**config.mk**
```make
export PLATFORM = ihp-sg13g2
export DESIGN_NAME = countdown_timer
export DESIGN_NICKNAME = d
export VERILOG_FILES = /design/src/rtl/countdown_timer_pkg.sv /design/src/rtl/countdown_timer_prescaler.sv /design/src/rtl/countdown_timer.sv
export SDC_FILE = /design/constraint.sdc
export NUM_CORES = 1
export LEC_CHECK = 0
export BUFFER_PORTS_ARGS = -buffer_cell sg13g2_buf_2
export CORE_AREA = 18 18 81 84
export CTS_CLUSTER_DIAMETER = 50
export CTS_CLUSTER_SIZE = 6
export DETAILED_ROUTE_END_ITERATION = 16
export DIE_AREA = 0 0 99 102
export PLACE_DENSITY = 0.71
export SLEW_MARGIN = 15
export SYNTH_ARGS = -nofsm -noshare
export SYNTH_HDL_FRONTEND = slang
export SYNTH_SLANG_ARGS = --single-unit
```
**constraint.sdc**
```tcl
create_clock -name clock -period 1.4 [get_ports clock]
set_input_delay 0.28 -clock clock [delete_from_list [all_inputs] [get_ports clock]]
set_output_delay 0.28 -clock clock [all_outputs]
set_load 0.1 [all_outputs]
```
**src/rtl/countdown_timer_pkg.sv**
```systemverilog
// countdown_timer_pkg: shared types and constants for the countdown timer.
//   STATE_W : width of the timer state encoding
//   state_t : IDLE (waiting for a load) / RUN (counting down)
package countdown_timer_pkg;

  localparam int unsigned STATE_W = 1;

  typedef enum logic [STATE_W-1:0] {
    IDLE = 1'b0,
    RUN  = 1'b1
  } state_t;

endpackage : countdown_timer_pkg

```
**src/rtl/countdown_timer_prescaler.sv**
```systemverilog
// countdown_timer_prescaler: divides enabled RUN cycles by Prescale and
// produces a one-cycle tick on the last cycle of each division period.
// This module is used only when COUNTDOWN_TIMER_PRESCALE_EN is defined.
//   clock  : rising-edge clock
//   reset  : asynchronous active-low reset
//   run    : timer is in RUN
//   enable : decrement qualifier
//   clear  : restart the division period (load accept, stop, reload)
//   tick   : one-cycle decrement strobe
module countdown_timer_prescaler #(
  parameter int unsigned Prescale = 4
) (
  input  logic clock,
  input  logic reset,
  input  logic run,
  input  logic enable,
  input  logic clear,
  output logic tick
);

  localparam int unsigned PW = (Prescale > 1) ? $clog2(Prescale) : 1;
  localparam logic [PW-1:0] LAST = PW'(Prescale - 1);

  logic [PW-1:0] pre_q;
  logic          active;

  assign active = run && enable;
  assign tick   = active && (pre_q == LAST);

  always_ff @(posedge clock or negedge reset) begin
    if (!reset) begin
      pre_q <= '0;
    end else if (clear) begin
      pre_q <= '0;
    end else if (active) begin
      pre_q <= (pre_q == LAST) ? '0 : pre_q + PW'(1);
    end
  end

endmodule : countdown_timer_prescaler

```
**src/rtl/countdown_timer.sv**
```systemverilog
// countdown_timer: loadable down-counter with valid/ready load, one-cycle
// expiry pulse, optional auto-reload and a wrapping expiry counter.
// Build option: define COUNTDOWN_TIMER_PRESCALE_EN to decrement only once
// every Prescale enabled cycles (otherwise every enabled cycle).
//   clock        : rising-edge clock
//   reset        : asynchronous active-low reset
//   load_valid   : load request
//   load_value   : start value, taken when load_valid && load_ready
//   load_ready   : timer idle and not stopped (combinational)
//   enable       : decrement qualifier; count holds when low
//   reload       : at expiry, 1 = restart from latched value, 0 = go idle
//   stop         : synchronous abort, no expiry pulse
//   count        : remaining count
//   busy         : high while in RUN
//   expired      : one-cycle expiry pulse
//   expiry_count : number of expiries, modulo 2^Size
module countdown_timer
  import countdown_timer_pkg::*;
#(
  parameter int unsigned Size     = 5,
  parameter int unsigned Prescale = 4
) (
  input  logic            clock,
  input  logic            reset,
  input  logic            load_valid,
  input  logic [Size-1:0] load_value,
  output logic            load_ready,
  input  logic            enable,
  input  logic            reload,
  input  logic            stop,
  output logic [Size-1:0] count,
  output logic            busy,
  output logic            expired,
  output logic [Size-1:0] expiry_count
);

  state_t          state_q, state_d;
  logic [Size-1:0] count_q, count_d;
  logic [Size-1:0] latched_q, latched_d;
  logic [Size-1:0] expiry_q, expiry_d;
  logic            expired_q, expired_d;

  logic accept;
  logic tick;
  logic at_last;

  assign load_ready = (state_q == IDLE) && !stop;
  assign accept     = load_valid && load_ready;
  assign at_last    = (count_q == Size'(1));

`ifdef COUNTDOWN_TIMER_PRESCALE_EN
  logic pre_clear;

  // Reload restarts the period; the prescaler is already wrapping there,
  // so clearing it too keeps the period exactly V*Prescale.
  assign pre_clear = accept || stop ||
                     ((state_q == RUN) && tick && at_last && reload);

  countdown_timer_prescaler #(
    .Prescale (Prescale)
  ) u_prescaler (
    .clock  (clock),
    .reset  (reset),
    .run    (state_q == RUN),
    .enable (enable),
    .clear  (pre_clear),
    .tick   (tick)
  );
`else
  assign tick = enable;
`endif

  // State register
  always_ff @(posedge clock or negedge reset) begin
    if (!reset) begin
      state_q <= IDLE;
    end else begin
      state_q <= state_d;
    end
  end

  // Next-state logic
  always_comb begin
    state_d = state_q;
    unique case (state_q)
      IDLE: if (accept && (load_value != '0)) state_d = RUN;
      RUN: begin
        if (stop)                           state_d = IDLE;
        else if (tick && at_last && !reload) state_d = IDLE;
      end
      default: state_d = IDLE;
    endcase
  end

  // Output / datapath next values; stop takes priority over expiry.
  always_comb begin
    count_d   = count_q;
    latched_d = latched_q;
    expiry_d  = expiry_q;
    expired_d = 1'b0;
    unique case (state_q)
      IDLE: begin
        if (accept) begin
          latched_d = load_value;
          count_d   = load_value;
          if (load_value == '0) begin
            expired_d = 1'b1;
            expiry_d  = expiry_q + Size'(1);
          end
        end
      end
      RUN: begin
        if (stop) begin
          count_d = '0;
        end else if (tick) begin
          if (at_last) begin
            expired_d = 1'b1;
            expiry_d  = expiry_q + Size'(1);
            count_d   = reload ? latched_q : '0;
          end else begin
            count_d = count_q - Size'(1);
          end
        end
      end
      default: count_d = '0;
    endcase
  end

  always_ff @(posedge clock or negedge reset) begin
    if (!reset) begin
      count_q   <= '0;
      latched_q <= '0;
      expiry_q  <= '0;
      expired_q <= 1'b0;
    end else begin
      count_q   <= count_d;
      latched_q <= latched_d;
      expiry_q  <= expiry_d;
      expired_q <= expired_d;
    end
  end

  assign count        = count_q;
  assign busy         = (state_q == RUN);
  assign expired      = expired_q;
  assign expiry_count = expiry_q;

endmodule : countdown_timer

```
==> results of run 1 <==
## registers in the layout (all words and copies together) (netlist names)
name and cells:
expired 1, count 5, expiry_count 5, busy 1, latched_q 5
## cell type report
type / instances / area (µm²)
multi-input combinational: 64 / 693
clock buffer: 5 / 45.4
inverter: 6 / 32.7
sequential: 17 / 835
clock inverter: 3 / 16.3
fill: 262 / 2140
timing repair buffer: 28 / 245
## placed cells by master, fill, tap and decap left out
master / Yosys / routed
or2_1: 1 / 1
nor3_1: 7 / 7
and3_1: 1 / 1
or4_1: 2 / 2
xnor2_1: 1 / 1
nor4_2: 1 / 1
dfrbpq_1: 17 / 16
a22oi_1: 3 / 3
nor2b_1: 3 / 3
nor2_1: 2 / 1
or4_2: 1 / 1
a221oi_1: 2 / 2
mux2_1: 4 / 4
buf_1: 1 / 5
nand4_1: 4 / 4
nand3_1: 4 / 4
nand2_1: 5 / 5
xor2_1: 4 / 4
nor2_2: 0 / 1
inv_1: 6 / 9
dfrbpq_2: 0 / 1
nand2b_1: 2 / 2
a21oi_1: 10 / 10
o21ai_1: 7 / 7
buf_2: 0 / 28
## cells by family after synthesis
family | synth area share, %
flip-flops | 52.5
XOR/XNOR | 4.58
AND/OR/NAND/NOR | 20.7
multiplexers | 4.58
AO/OA/AOI/OAI | 13.6
buffers and inverters | 4.00
## routing by layer
| layer | vias up | global-route usage [%] | wire [µm] |
|---|---|---|---|
| Metal5 | - | 0 | 0 |
| Metal4 | 0 | 0 | 104 |
| Metal3 | 28 | 7.92 | 1490 |
| Metal2 | 349 | 11.7 | 1590 |
| Metal1 | 411 | - | - |
## path summary, 6_finish.rpt
| check | slack [ns] | cells after the start | end | startpoint |
|---|---|---|---|---|
| min reg2reg | 0.29 | 1 | expiry_count[4] | expiry_count[4] |
| max reg2reg | 0.30 | 4 | expiry_count[3] | count[3] |
| max in group asynchronous | 0.84 | 2 | expiry_count[3] | reset |
| min in group clock | 0.29 | 3 | latched_q[2] | load_value[2] |
| max | 0.28 | 3 | load_ready | busy |
| min | 0.29 | 1 | count[3] | reset |
## per-stage QoR
stage / setup WS [ns] / hold slack [ns]
final: 0.284 / 0.287
after global routing: 0.192 / 0.267
after CTS: 0.270 / 0.275
after detailed placement: 0.249 / 0.273
after global placement: 0.254 / 0.274
after floorplan: 0.0174 / 0.280
## critical path: stages, from the launching register on
cell	delay [ns]
dfrbpq_2	0.20
buf_1	0.14
nor2_2	0.08
buf_2	0.22
## where the power goes
part,switching [mW],internal (mW),total [mW]
clock,0.111,0.0773,0.188
combinational,0.471,0.152,0.622
sequential,0.0937,0.818,0.912
total,0.675,1.05,1.72
==> flow_summary.ini, run 1 <==
[timing]
slew_violations = 0
skew_ns = 0.00695
period_needed_ns = 1.12
slew-limit-headroom_pct = 86.8
rsz0062_at_grt = no
fmax_ghz = 0.896
hold_viol = 0
drv_fanout = 0
final-setup-viol-count = 0
post-route-period-util_pct = 79.7
fin_tns_setup_ns = 0
worst_pin_slew_ns = 0.331

[place]
portBuffers = 23
globalplace.congestion = 0.491
dp_hpwl_um = 2510
place_inst = 115
placed_area_um2 = 1810

[finish]
final_area_um2 = 1870
final_util_pct = 46.6
final_layout_size_suffix_gt1_share_pct = 26.0
layoutNonFillerInstCount = 123
nNetsFinal = 133
antenna_cells = 0
areaGrowthSynthToFinish_pct = 17.7

[job]
maxCapViolCount = 0

[yosys]
syn_nets = 100
yosysWarnings = 1
yosysMostFrequentCell = dfrbpq_1
ys_types = 23
netlist_top_cells_area = dfrbpq_1 53%, a21oi_1 5.7%, mux2_1 4.6%
synth_commonest_cells = 17 x dfrbpq_1, 10 x a21oi_1, 7 x nor3_1, 7 x o21ai_1, 6 x inv_1
ys_seq_area_share_pct = 52.5
netlist_area_um2 = 1590
synth_top_cell_by_area = dfrbpq_1
netlist.area_leader.share_pct = 52.5
synth_seq_cells = 17
synth_ff_type = dfrbpq_1
syn_area_per_cell_um2 = 17.8
postSynthCellCount = 89

[floorplan]
die_width_um = 99
dieArea_um2 = 10100
core_um2 = 4010
n_tap_cell = 0
rows = 17
ios = 24
dieHeight_um = 102
initial_utilization_pct = 39.5

[global_routing]
grt_pass1_wl_um = 5150
grt_max_degree = 9
grt_pass1_vias = 823
antenna_found_initial = 0
grt.total_usage_pct = 4.81
grt_overflow = 0

[drt]
first_iter_violations = 114
drt-total-wl_um = 3190
detail_route.wl_per_cell_um = 25.9
drcViolationCount = 0
via_per_inst = 6.41
firstDrtPassIters = 4
num_vias = 788
ant_nets = 0

[clocking]
clock_latency_ns = 0.19
cts_tree = done
cts_buffers = 5
cts.clk_slew.worst_paths_ns = 0.06
clock-sinks = 17
htreeDepth = 2
cts_buffer_depth = 2
hold_buffers = 0
postCtsSetupBuffers = 0
cts_root_buf = buf_2
cts.repair.resized = 0

[setup_path]
end_kind = output pin
critPathMaxFanout = 8
worstSetupPathType = flop to output pin
start_kind = flop
critical_path_required_ns = 1.12
arrival_ns = 0.84

[pwr]
power_density_nw_per_um2 = 923
peakVddDrop_mv = 3.61
power_mw = 1.72
power_leakage_nw = 137

[outcome]
status = complete, no violations

[hold_path]
hold_path_class = primary input to asynchronous set/reset pin
No activity file was read; power rests on OpenSTA's default activity.
==> run 2: changes to the inputs <==
Clock period 1.4 ns to 1.05 ns, I/O delays scaled along.
==> run 2 against run 1 <==
- global-route usage increased by 0.23 points
- via count rose by 3.0%
- non-clock buffer count up 11
- first-iteration DRC count is 27% lower
- final area rose by 6.0%
- power rose by 36%
- flip-flop and latch count did not move
- worst setup slack worse by 0.24 ns
- clock power is 32% higher
- cell count is 8.9% higher
==> flow_summary.ini, run 2 (synthesis results as in run 1) <==
[outcome]
status = complete, no violations

[clocking]
cts.clk_slew.worst_paths_ns = 0.05
cts_buffers = 5
cts_buffer_depth = 2
clock_latency_ns = 0.19
cts_root_buf = buf_2
clock-sinks = 17
cts_tree = done
htreeDepth = 2

[timing]
slew-limit-headroom_pct = 90.7
drv_fanout = 0
period_needed_ns = 1.00
setup_ws_ns = 0.0476
slew_violations = 0
rsz0062_at_grt = yes
final-setup-viol-count = 0
skew_ns = 0.0116
fmax_ghz = 0.998
hold_viol = 0
post-route-period-util_pct = 95.5
worst_pin_slew_ns = 0.234
holdWs_ns = 0.199
fin_tns_setup_ns = 0

[drt]
first_iter_violations = 83
drt-total-wl_um = 3330
via_per_inst = 6.06
detail_route.wl_per_cell_um = 24.9
num_vias = 812
firstDrtPassIters = 4
ant_nets = 0
drcViolationCount = 0

[place]
placed_area_um2 = 1860
portBuffers = 23
dp_hpwl_um = 2670
pre_cts_ws_ns = -0.0515
globalplace.congestion = 0.491

[finish]
final_util_pct = 49.4
final_area_um2 = 1980
final_layout_size_suffix_gt1_share_pct = 29.9
final_common_cell = buf_2
mostFrequentLayoutCells = 30 x buf_2, 13 x buf_1, 12 x dfrbpq_1
nNetsFinal = 144
antenna_cells = 0
areaGrowthSynthToFinish_pct = 24.8

[setup_path]
cpMaxStageDelayCell = dfrbpq_2
worstSetupPathType = flop to flop
critical_path_required_ns = 1.10
path_buf_inv = 1
ff2ff_setup_slack_ns = 0.05
critPathMaxFanout = 5
end_kind = flop
slowest_delay_ns = 0.21
r2r_cells = 5
arrival_ns = 1.06
start_kind = flop
critical_path_depth = 5
path_cells = nor4_2, nand4_1, buf_2, a21oi_1, xor2_1
critPathTopFamily = simple AND/OR/NAND/NOR gates

[global_routing]
antenna_found_initial = 0
grt_use_metal3_pct = 7.54
grt_max_degree = 9
grt_use_metal2_pct = 13.2
grt_pass1_wl_um = 5410
grt_pass1_vias = 828
metal4_usage_pct = 0
grt.total_usage_pct = 5.04
grt_busiest_layer = Metal2
grt_overflow = 0

[floorplan]
dieHeight_um = 102
n_tap_cell = 0
dieArea_um2 = 10100
rows = 17
die_width_um = 99
ios = 24
initial_utilization_pct = 39.5
core_um2 = 4010

[pwr]
power_leakage_nw = 136
power_density_nw_per_um2 = 1190
peakVddDrop_mv = 5.51

[job]
maxCapViolCount = 0

[hold_path]
hold_path_class = primary input to asynchronous set/reset pin
==> run 2: changes by cell type in the layout (fill, tap and decap cells not counted), sizes merged <==
cell  delta
buf     +11
==> run 2: metrics by stage <==
step / instances / power (mW)
final: 134 / 2.35
after global routing: 134 / 2.46
after CTS: 129 / 2.33
after detailed placement: 121 / 2.08
after global placement: 121 / 2.06
after floorplan: 89 / 1.87
==> run 2: worst reg2reg max path, stage by stage, from the launching register on <==
cell,delay [ns]
dfrbpq_2,0.21
nor4_2,0.17
nand4_1,0.15
buf_2,0.13
a21oi_1,0.08
xor2_1,0.13
==> run 2: final cells by class <==
type                            instances  area [µm²]
Clock buffer                            5        45.4
Clock inverter                          3        16.3
Fill cell                             247        2030
Inverter                                6        32.7
Multi-Input combinational cell         64         699
Sequential cell                        17         842
Timing Repair Buffer                   39         345
==> run 2: power breakdown <==
group | total (mW) | internal [mW] | switching, mW
registers | 1.22 | 1.10 | 0.115
logic | 0.882 | 0.236 | 0.646
clock network | 0.248 | 0.103 | 0.145
total | 2.35 | 1.44 | 0.905
==> run 2: routing by layer <==
layer / up-vias / part of all wire, % / routed length [µm]
Metal5: - / 0 / 0
Metal4: 0 / 2.5 / 83
Metal3: 18 / 44 / 1460
Metal2: 367 / 54 / 1790
Metal1: 427 / - / -
==> run 2: timing repair <==
item | 4_1_cts | 5_1_grt
hold buffers | 0 | 0
setup buffers | 0 | 5
setup endpoints to repair | 0 | 10
resized for setup | 0 | 3
==> run 2: worst paths after layout <==
path	from	to
worst max-delay path	count[1]	expiry_count[3]
worst min-delay path	reset	count[3]
worst max register to register	count[1]	expiry_count[3]
worst min register to register	expiry_count[4]	expiry_count[4]
max in group asynchronous	reset	latched_q[2]
min in group clock	load_value[0]	latched_q[0]
